## src/rtl/simple_adapter_arb.sv

```systemverilog
// Packet-granular round-robin arbiter feeding one shared width-up adapter chain,
// with a tag FIFO that tracks which source owns each packet leaving the adapter.
// state | meaning:  IDLE | arbitrating / bubble between packets,  XFER | streaming granted source g
module simple_adapter_arb #(
  parameter int NUM_SRC    = 4,
  parameter int DATA_WIDTH = 16,
  parameter int TAG_DEPTH  = 4
) (
  input  logic                            clk,
  input  logic                            rst,
  input  logic [NUM_SRC-1:0]              s_vld,
  input  logic [NUM_SRC-1:0]              s_last,
  input  logic [NUM_SRC*DATA_WIDTH-1:0]   s_data,
  output logic [NUM_SRC-1:0]              s_rdy,
  output logic                            ad_vld,
  output logic                            ad_last,
  output logic [DATA_WIDTH-1:0]           ad_data,
  input  logic                            ad_out_vld,
  input  logic                            ad_out_last,
  output logic [$clog2(NUM_SRC)-1:0]      tag_id,
  output logic                            tag_vld,
  output logic                            busy,
  output logic                            tag_err
);

  localparam int IW = $clog2(NUM_SRC);
  localparam int PW = $clog2(TAG_DEPTH);
  localparam int CW = PW + 1;

  typedef enum logic {IDLE, XFER} state_t;

  state_t                 state_q;
  logic [IW-1:0]          ptr_q;
  logic [IW-1:0]          g_q;
  logic [IW-1:0]          tag_mem_q [TAG_DEPTH];
  logic [PW-1:0]          wr_q;
  logic [PW-1:0]          rd_q;
  logic [CW-1:0]          cnt_q;
  logic                   tag_err_q;
  logic                   ad_vld_q;
  logic                   ad_last_q;
  logic [DATA_WIDTH-1:0]  ad_data_q;

  logic                   gnt_found;
  logic [IW-1:0]          gnt_idx;
  logic [IW-1:0]          idx_c;
  int                     cand;
  logic                   full;
  logic                   grant;
  logic                   fire;
  logic                   pop_req;
  logic                   pop;

  // Search starts one past the last winner, so priority rotates per packet.
  always_comb begin
    gnt_found = 1'b0;
    gnt_idx   = '0;
    cand      = 0;
    idx_c     = '0;
    for (int k = 0; k < NUM_SRC; k++) begin
      cand  = (int'(ptr_q) + 1 + k) % NUM_SRC;
      idx_c = IW'(cand);
      if (!gnt_found && s_vld[idx_c]) begin
        gnt_found = 1'b1;
        gnt_idx   = idx_c;
      end
    end
  end

  // Full is judged on the registered count: a same-cycle pop does not unblock a grant.
  assign full    = (cnt_q == CW'(TAG_DEPTH));
  assign grant   = (state_q == IDLE) && gnt_found && !full;
  assign fire    = (state_q == XFER) && s_vld[g_q];
  assign pop_req = ad_out_vld & ad_out_last;
  assign pop     = pop_req && (cnt_q != '0);

  always_comb begin
    s_rdy = '0;
    if (state_q == XFER) s_rdy[g_q] = 1'b1;
  end

  always_ff @(posedge clk or posedge rst) begin
    if (rst) begin
      state_q   <= IDLE;
      ptr_q     <= IW'(NUM_SRC - 1);
      g_q       <= '0;
      wr_q      <= '0;
      rd_q      <= '0;
      cnt_q     <= '0;
      tag_err_q <= 1'b0;
      ad_vld_q  <= 1'b0;
      ad_last_q <= 1'b0;
      ad_data_q <= '0;
      for (int i = 0; i < TAG_DEPTH; i++) tag_mem_q[i] <= '0;
    end else begin
      ad_vld_q  <= fire;
      ad_last_q <= fire & s_last[g_q];
      if (fire) ad_data_q <= s_data[g_q*DATA_WIDTH +: DATA_WIDTH];

      case (state_q)
        IDLE: begin
          if (grant) begin
            g_q     <= gnt_idx;
            state_q <= XFER;
          end
        end
        XFER: begin
          if (fire && s_last[g_q]) begin
            ptr_q   <= g_q;
            state_q <= IDLE;
          end
        end
        default: state_q <= IDLE;
      endcase

      if (grant) begin
        tag_mem_q[wr_q] <= gnt_idx;
        wr_q            <= wr_q + 1'b1;
      end
      if (pop) rd_q <= rd_q + 1'b1;
      if (pop_req && (cnt_q == '0)) tag_err_q <= 1'b1;

      case ({grant, pop})
        2'b10:   cnt_q <= cnt_q + 1'b1;
        2'b01:   cnt_q <= cnt_q - 1'b1;
        default: cnt_q <= cnt_q;
      endcase
    end
  end

  assign ad_vld  = ad_vld_q;
  assign ad_last = ad_last_q;
  assign ad_data = ad_data_q;
  assign tag_id  = tag_mem_q[rd_q];
  assign tag_vld = (cnt_q != '0);
  assign busy    = (state_q == XFER);
  assign tag_err = tag_err_q;

endmodule

```

## config.mk

```make
export PLATFORM = ihp-sg13g2
export DESIGN_NAME = simple_adapter_arb
export DESIGN_NICKNAME = d
export VERILOG_FILES = /design/src/rtl/simple_adapter_arb.sv
export SDC_FILE = /design/constraint.sdc
export NUM_CORES = 1
export LEC_CHECK = 0
export ABC_AREA = 1
export BUFFER_PORTS_ARGS = -buffer_cell sg13g2_buf_4
export CAP_MARGIN = 20
export CORE_ASPECT_RATIO = 1.2
export CORE_MARGIN = 22
export CORE_UTILIZATION = 50
export DETAILED_ROUTE_END_ITERATION = 16
export HOLD_SLACK_MARGIN = 0.06
export PLACE_DENSITY = 0.9
export SYNTH_ARGS = -nofsm -noshare
export SYNTH_HDL_FRONTEND = slang
export SYNTH_SLANG_ARGS = --single-unit
```

## constraint.sdc

```tcl
create_clock -name clk -period 1.38 [get_ports clk]
set_input_delay 0.207 -clock clk [delete_from_list [all_inputs] [get_ports clk]]
set_output_delay 0.207 -clock clk [all_outputs]
set_load 0.02 [all_outputs]
```

==> results of run 1 <==
## critical path: stages (launching register included)
cell      delay (ps)
dfrbpq_1         270
inv_1             90
nor2_2           110
buf_1            180
buf_1            210
a22oi_1          110
and2_1           100
a21oi_1           70
## worst max path at each step
stage,from,endpoint,slack (ps)
final,g_q[1],ad_data[15],120
after global routing,g_q[1],ad_data[15],20
after CTS,g_q[0],s_rdy[1],50
after detailed placement,ptr_q[0],tag_mem_q[5],130
after global placement,g_q[0],ad_data[12],180
after floorplan,rst,ad_data[0],290
## registers in the layout, indices dropped and copies added, names as in the netlist
| signal | count |
|---|---|
| ad_data | 16 |
| tag_mem_q | 8 |
| cnt_q | 3 |
| g_q | 2 |
| ptr_q | 2 |
| rd_q | 2 |
| wr_q | 2 |
| ad_last | 1 |
| ad_vld | 1 |
| busy | 1 |
| tag_err | 1 |
## routing by layer
layer   track usage (%)  vias to the layer above  wire, um
Metal5                0                        -         0
Metal4            0.106                        0       219
Metal3             14.3                       31      5240
Metal2             18.4                     1035      5080
Metal1                -                     1215         -
## cell usage after synthesis, drive strengths merged (4+ instances only)
master / number / area (um2)
a21oi: 32 / 296
a22oi: 37 / 401
and2: 18 / 163
buf: 10 / 161
dfrbpq: 39 / 1910
inv: 22 / 136
nand2: 48 / 359
nand2b: 7 / 63.5
nand3: 8 / 72.6
nor2: 36 / 272
nor3: 6 / 83.5
o21ai: 4 / 36.3
xnor2: 6 / 87.1
## through the flow
| stage | std cells | hold WS (ps) |
|---|---|---|
| CTS | 401 | 176 |
| detailed placement | 391 | 281 |
| finish | 401 | 190 |
| global placement | 391 | 275 |
| floorplan | 276 | 270 |
| global route | 401 | 165 |
## cells by family after synthesis
| kind of cell | synth area share, % |
|---|---|
| and+or+nand+nor | 25.4 |
| AOI/OAI and AO/OA | 18.0 |
| DFF | 46.9 |
| buffers and inverters | 7.30 |
| xor gates and xnor gates | 2.49 |
## what timing repair did
item | in CTS | in global routing
gates resized for setup | 0 | 2
setup buffers | 0 | 0
setup endpoints to repair | 0 | 2
## cell type report
type                            instances  area (um2)  area share [%]
Sequential cell                        39        1910            33.5
Clock inverter                          1        5.44          0.0953
Clock buffer                            9         131            2.29
Timing Repair Buffer                  125        1660            29.0
Multi-Input combinational cell        205        1870            32.7
Inverter                               22         136            2.38
## power groups by stage
stage          Combinational, W  Clock [W]  Sequential (W)
2_1_floorplan           0.00165          0         0.00265
3_3_place_gp            0.00255          0         0.00260
3_5_place_dp            0.00264          0         0.00260
4_1_cts                 0.00263   0.000498         0.00260
5_1_grt                 0.00287   0.000534         0.00264
6_report                0.00264   0.000481         0.00260
==> results.json, run 1 <==
{
  "worst_setup_path_end_kind": "flop",
  "cts_tree": "done",
  "drt_iter0_drc": 103,
  "layout-drive-gt1-share_pct": 32.9,
  "crit-reg2reg-launch": "g_q[1]",
  "clockPowerShare_pct": 8.4,
  "grtUsageTotal_pct": 8.09,
  "ys_types": 24,
  "port_buffers": 102,
  "crit_arrival_ps": 1350,
  "layout_common_cells": "buf_4 (111), nand2_1 (45), dfrbpq_1 (38)",
  "max-cap-violations": 0,
  "start_kind": "flop",
  "cts_max_level": 3,
  "syn_avg_cell_area_um2": 14.8,
  "fp.dieH_um": 143,
  "dp_hpwl_um": 8960,
  "final_area_um2": 5710,
  "vias": 2281,
  "finClkSkew_ps": 6.66,
  "layout_setup_ws_ps": 118,
  "core_um2": 7760,
  "grt_max_degree": 9,
  "regToRegEndpoint": "ad_data[15]",
  "drtPass1Iterations": 4,
  "nets": 478,
  "hold_violations": 0,
  "postRouteAntennaNets": 0,
  "synth-seq-area-share_pct": 46.9,
  "critPathMaxFanout": 8,
  "period_share_pct": 91.5,
  "synth_ff_type": "dfrbpq_1",
  "drv_fanout": 0,
  "p_total_w": 0.00572,
  "cts.sink_count": 39,
  "worst-endpoint-required_ps": 1470,
  "ys_ff_latch": 39,
  "final_common_cell": "buf_4",
  "netlist_area_um2": 4080,
  "gp_congestion": 0.622,
  "area_growth_pct": 40.1,
  "n_fill_cell": 349,
  "r2r_slack_ps": 120,
  "min_period_ps": 1260,
  "critical_path_class": "reg2reg",
  "syn_nets": 352,
  "worstHoldStart": "ad_out_vld",
  "die_w_um": 126,
  "internal_power_w": 0.00371,
  "synthCells": 276,
  "place_ws_ps": 130,
  "clock_latency_ps": 220,
  "rsz0062_at_grt": "false",
  "antenna_found_initial": 0,
  "wirelength_um": 10500,
  "p_sw_w": 0.00201,
  "fmax_mhz": 792,
  "hold_depth": 3,
  "tns_ps": 0,
  "maxSlewHeadroom_pct": 90.4,
  "row_count": 25,
  "postPlaceCellArea_um2": 5570,
  "seqPwrFrac_pct": 45.4,
  "cts_buffers": 9,
  "p_leak_nw": 177,
  "holdBufCountCts": 0,
  "viasPerCell": 5.69,
  "setup_viol": 0,
  "overflow": 0,
  "cts_root_buf": "buf_4",
  "drv_slew": 0,
  "p_per_area_nw_per_um2": 1000,
  "grt_pass1_vias": 2333,
  "drc_errors": 0,
  "wl_per_cell_um": 26.3,
  "reg2regPathDepth": 7,
  "ir_worst_vdd_v": 0.0159,
  "whs_endpoint": "tag_err",
  "yosysWarnings": 1,
  "die-area_um2": 18100,
  "diodes": 0,
  "comb_power_share_pct": 46.2,
  "grt_pass1_wl_um": 15700,
  "finalCoreUtilization_pct": 73.7,
  "tightest_slew_ps": 240,
  "hold_path.class": "in2reg",
  "clk_pin_slew_ps": 40,
  "initial_core_util_pct": 52.6,
  "p_sw_share_pct": 35.1,
  "status": "finished clean",
  "io_pins": 103,
  "cts_buffer_depth": 2,
  "taps": 0
}
Power figures use the tool's default switching activity.
==> inputs of run 2 (changes only) <==
--- a/config.mk
+++ b/config.mk
@@ -10,10 +10,11 @@
 export CAP_MARGIN = 20
 export CORE_ASPECT_RATIO = 1.2
 export CORE_MARGIN = 22
-export CORE_UTILIZATION = 50
+export CORE_UTILIZATION = 51
+export CTS_BUF_LIST = sg13g2_buf_2
 export DETAILED_ROUTE_END_ITERATION = 16
 export HOLD_SLACK_MARGIN = 0.06
-export PLACE_DENSITY = 0.9
+export PLACE_DENSITY = 0.92
 export SYNTH_ARGS = -nofsm -noshare
 export SYNTH_HDL_FRONTEND = slang
 export SYNTH_SLANG_ARGS = --single-unit
==> run 2 against run 1 <==
Cell area increased by 0.48%. Hold slack got worse by 19 ps. Non-clock buffer count increased by 8. Largest cell class unchanged. Combinational power increased by 4%. Routed wire length increased by 2.7%. Setup slack got worse by 17 ps. Highest routed layer unchanged. Die area decreased by 1.3%. Fmax decreased by 1.3%.
==> results.json, run 2 (same netlist as run 1, synthesis figures left out) <==
{
  "layout_common_cells": "buf_4 (102), nand2_1 (45), a22oi_1 (37)",
  "internal_power_w": 0.00366,
  "row_count": 25,
  "core_um2": 7670,
  "initial_core_util_pct": 53.2,
  "die_w_um": 126,
  "r2r_slack_ps": 150,
  "nets": 486,
  "drc_errors": 0,
  "layout_setup_ws_ps": 101,
  "diodes": 0,
  "worstPathCellList": "nor2b_1 -> buf_2 -> buf_2 -> and2_1 -> buf_4",
  "area_growth_pct": 40.7,
  "cts_max_level": 3,
  "grt_pass1_vias": 2337,
  "hold_path.class": "in2reg",
  "whs_endpoint": "tag_err",
  "wirelength_um": 10800,
  "postRouteAntennaNets": 0,
  "port_buffers": 102,
  "p_sw_w": 0.00203,
  "vias": 2329,
  "drt_iter0_drc": 138,
  "setup_viol": 0,
  "grtUsageTotal_pct": 8.46,
  "place_ws_ps": 91.3,
  "reg2regPathDepth": 9,
  "fp.dieH_um": 142,
  "io_pins": 103,
  "crit_arrival_ps": 1070,
  "cts.sink_count": 39,
  "wl_metal4_um": 253,
  "comb_power_share_pct": 48.3,
  "drtPass1Iterations": 4,
  "max-cap-violations": 0,
  "cts_buffers": 9,
  "die-area_um2": 17800,
  "n_fill_cell": 350,
  "start_kind": "flop",
  "critical_path_class": "reg2out",
  "grt_pass1_wl_um": 16100,
  "status": "finished clean",
  "fmax_mhz": 782,
  "gp_congestion": 0.624,
  "drv_slew": 0,
  "metal3_length_um": 5160,
  "overflow": 0,
  "worst-endpoint-required_ps": 1170,
  "critPathMaxFanout": 8,
  "hold_violations": 0,
  "critical-path-slowest-cell": "dfrbpq_2",
  "clk_pin_slew_ps": 50,
  "finClkSkew_ps": 7.74,
  "p_leak_nw": 167,
  "postPlaceCellArea_um2": 5610,
  "largest_register_ffs": 16,
  "cts_root_buf": "buf_2",
  "taps": 0,
  "clock_latency_ps": 240,
  "period_share_pct": 92.7,
  "drv_fanout": 0,
  "regToRegEndpoint": "tag_mem_q[4]",
  "crit_path_frequent_cell": "buf_2",
  "tns_ps": 0,
  "crit_path_max_incr_delay_ps": 220,
  "dp_hpwl_um": 9340,
  "p_sw_share_pct": 35.7,
  "layout-drive-gt1-share_pct": 32.8,
  "grt_max_degree": 9,
  "cts_buffer_depth": 2,
  "p_per_area_nw_per_um2": 991,
  "antenna_found_initial": 0,
  "crit-reg2reg-launch": "ptr_q[0]",
  "viasPerCell": 5.69,
  "wl_metal2_um": 5410,
  "wl_per_cell_um": 26.5,
  "ir_worst_vdd_v": 0.00813,
  "tightest_slew_ps": 250,
  "maxSlewHeadroom_pct": 90.0,
  "worst_setup_path_end_kind": "primary output",
  "worstHoldStart": "ad_out_vld",
  "hold_depth": 3,
  "final_area_um2": 5740,
  "holdBufCountCts": 0,
  "final_common_cell": "buf_4",
  "clockPowerShare_pct": 6.3,
  "min_period_ps": 1280,
  "cts_tree": "done",
  "seqPwrFrac_pct": 45.5
}
## run 2: cell types whose count changed in the layout (fill, tap and decap cells not counted), sizes merged
cell  delta
buf      +8
## run 2: stage by stage
stage	utilization (%)	total power, W	cells	hold slack, ps
5_1_grt	74.9	0.00604	409	168
6_report	74.9	0.00569	409	171
3_3_place_gp	73.2	0.00520	394	274
2_1_floorplan	-	0.00430	276	270
4_1_cts	74.4	0.00567	404	164
3_5_place_dp	73.2	0.00531	394	274
## run 2: cell type report
class / count / area, um2 / share of cell area (%)
clock buffer: 9 / 81.6 / 1.42
clock inverter: 1 / 5.44 / 0.0948
inverter: 22 / 136 / 2.37
multi-input combinational: 205 / 1870 / 32.6
sequential: 39 / 1920 / 33.4
timing repair buffer: 133 / 1730 / 30.2
## run 2: how the worst max path moves through the flow
stage                               to  slack [ps]  cells after the start  startpoint
after floorplan             ad_data[0]         290                      1         rst
after global routing          s_rdy[1]          -4                      5      g_q[0]
after detailed placement  tag_mem_q[4]          90                      9    ptr_q[0]
after global placement        s_rdy[1]         170                      5      g_q[0]
after CTS                     s_rdy[1]          20                      5      g_q[0]
final                         s_rdy[1]         100                      5      g_q[0]
## run 2: timing repair
item / in CTS / in global routing
setup buffers: 0 / 5
resized for setup: 3 / 2
setup endpoints to repair: 1 / 4
## run 2: power by group through the flow
stage	Combinational [W]	Clock [W]	Sequential [W]
final	0.00275	0.000357	0.00259
after floorplan	0.00165	0	0.00265
after global routing	0.00300	0.000398	0.00264
after detailed placement	0.00270	0	0.00261
after CTS	0.00271	0.000365	0.00260
after global placement	0.00260	0	0.00260
## run 2: per-layer routing
metal   share of wire [%]  global-route usage, %  vias to the layer above
Metal5                  0                      0                        -
Metal4                2.3                      0                        0
Metal3                 48                   14.1                       61
Metal2                 50                   20.5                     1030
Metal1                  -                      -                     1238
## run 2: critical path: cells and delay by family (launching register included)
family / cells / cell delay, ps
buffers and inverters: 3 / 360
and+or+nand+nor: 2 / 250
DFF: 1 / 220
==> inputs of run 3 (changes only) <==
--- a/config.mk
+++ b/config.mk
@@ -8,13 +8,15 @@
 export ABC_AREA = 1
 export BUFFER_PORTS_ARGS = -buffer_cell sg13g2_buf_4
 export CAP_MARGIN = 20
+export CELL_PAD_IN_SITES_DETAIL_PLACEMENT = 1
+export CELL_PAD_IN_SITES_GLOBAL_PLACEMENT = 2
 export CORE_ASPECT_RATIO = 1.2
 export CORE_MARGIN = 22
-export CORE_UTILIZATION = 51
+export CORE_UTILIZATION = 30
 export CTS_BUF_LIST = sg13g2_buf_2
 export DETAILED_ROUTE_END_ITERATION = 16
 export HOLD_SLACK_MARGIN = 0.06
-export PLACE_DENSITY = 0.92
+export PLACE_DENSITY = 0.9
 export SYNTH_ARGS = -nofsm -noshare
 export SYNTH_HDL_FRONTEND = slang
 export SYNTH_SLANG_ARGS = --single-unit
==> run 3 against run 2 <==
Sequential cell count unchanged. Register-to-register slack about the same. Cell count down 1.5%. Setup slack better by 28 ps. Count of clock-buffer cells in the layout unchanged. Combinational power down 3%. Largest power group unchanged. Critical path type unchanged. Clock skew down 1.4 ps. Utilization down 32 points. Die area up 45%. Power down 0.58%.
==> results.json, run 3 (same netlist as run 1, synthesis figures left out) <==
{
  "diodes": 0,
  "vias": 2256,
  "antenna_found_initial": 0,
  "core_um2": 13200,
  "finClkSkew_ps": 6.38,
  "dp_hpwl_um": 10100,
  "clock_latency_ps": 250,
  "drv_fanout": 0,
  "port_buffers": 102,
  "nets": 480,
  "wirelength_um": 11900,
  "grt_max_degree": 9,
  "cts_max_level": 3,
  "grt_pass1_vias": 2551,
  "taps": 0,
  "initial_core_util_pct": 30.8,
  "worst-endpoint-required_ps": 1170,
  "ir_worst_vdd_v": 0.0109,
  "wl_metal4_um": 132,
  "drt_iter0_drc": 75,
  "routed.top_layer": "Metal4",
  "status": "finished clean",
  "cts_root_buf": "buf_2",
  "holdBufCountCts": 0,
  "hold_depth": 3,
  "cts_tree": "done",
  "drv_slew": 0,
  "metal3_length_um": 6190,
  "overflow": 0,
  "grt_pass1_wl_um": 18000,
  "crit_arrival_ps": 1040,
  "postCtsSetupRepairBufs": 0,
  "largest_register_ffs": 16,
  "maxSlewHeadroom_pct": 90.7,
  "reg2regPathDepth": 7,
  "max-cap-violations": 0,
  "rsz0062_at_grt": "false",
  "area_growth_pct": 39.6,
  "min_period_ps": 1250,
  "grtUsageTotal_pct": 6.55,
  "cts.sink_count": 39,
  "p_leak_nw": 471,
  "layout_common_cells": "buf_4 (102), nand2_1 (45), a22oi_1 (37), dfrbpq_1 (37), nor2_1 (33)",
  "fmax_mhz": 799,
  "clk_pin_slew_ps": 60,
  "io_pins": 103,
  "postRouteAntennaNets": 0,
  "start_kind": "flop",
  "drc_errors": 0,
  "gp_congestion": 0.635,
  "place_ws_ps": 136,
  "fp.dieH_um": 172,
  "tightest_slew_ps": 234,
  "die_w_um": 150,
  "viasPerCell": 5.60,
  "setup_viol": 0,
  "cts_buffers": 9,
  "hold_path.class": "in2reg",
  "drtPass1Iterations": 4,
  "row_count": 33,
  "worst_setup_path_end_kind": "primary output",
  "die-area_um2": 25800,
  "critPathMaxFanout": 8,
  "layout-drive-gt1-share_pct": 33.0,
  "period_share_pct": 90.7,
  "tns_ps": 0,
  "critical_path_class": "reg2out",
  "hold_violations": 0,
  "layout_setup_ws_ps": 129,
  "wl_metal2_um": 5610,
  "cts_buffer_depth": 2,
  "final_common_cell": "buf_4",
  "wl_per_cell_um": 29.6,
  "p_per_area_nw_per_um2": 993
}
## run 3: changes by cell type in the layout (fill, tap and decap cells not counted)
cell      change
dfrbpq_2      -1
dfrbpq_1      +1
buf_1         -6
## run 3: metal layers
layer   GRT usage [%]  up-vias
Metal3           11.8       23
Metal5              0        -
Metal2           14.6     1013
Metal1              -     1220
Metal4              0        0
## run 3: power breakdown
part,switching [W],total [W],internal (W)
clock,0.000255,0.000386,0.000131
combinational,0.00151,0.00268,0.00117
sequential,0.000289,0.00259,0.00230
total,0.00205,0.00566,0.00360
## run 3: area by class of cell
| type | count | area, um2 |
|---|---|---|
| fillers | 971 | 7540 |
| flip-flops and latches | 39 | 1910 |
| multi-input cells | 205 | 1870 |
| repair buffers | 127 | 1690 |
| inverters | 22 | 136 |
| clock buffers | 9 | 81.6 |
| clock inverters | 1 | 5.44 |
## run 3: path summary, 6_finish.rpt
path / endpoint / start / slack (ps)
setup / recovery: s_rdy[1] / g_q[0] / 130
hold / removal: tag_err / ad_out_vld / 160
setup reg to reg: ad_data[5] / g_q[1] / 160
hold reg to reg: tag_err / tag_err / 300
max in group asynchronous: ad_data[12] / rst / 730
min in group asynchronous: tag_mem_q[0] / rst / 290
## run 3: critical path, cell delays in order, from the launching register on
cell	delay, ps
dfrbpq_2	250
nor2b_1	150
buf_2	160
and2_1	120
buf_4	100
## run 3: repair_timing
| action | in CTS | in global routing |
|---|---|---|
| endpoints found under the setup margin | 1 | 8 |
| resized for setup | 1 | 2 |
| pin swaps | 0 | 0 |
## run 3: stage by stage
stage / power (W) / cells / hold slack [ps] / util [%] / instance area [um2]
global route: 0.00610 / 403 / 150 / 43.0 / 5700
floorplan: 0.00430 / 276 / 270 / - / 4080
CTS: 0.00571 / 403 / 144 / 43.0 / 5690
finish: 0.00566 / 403 / 157 / 43.0 / 5700
detailed placement: 0.00531 / 393 / 281 / 42.3 / 5600
global placement: 0.00522 / 393 / 273 / 42.3 / 5600
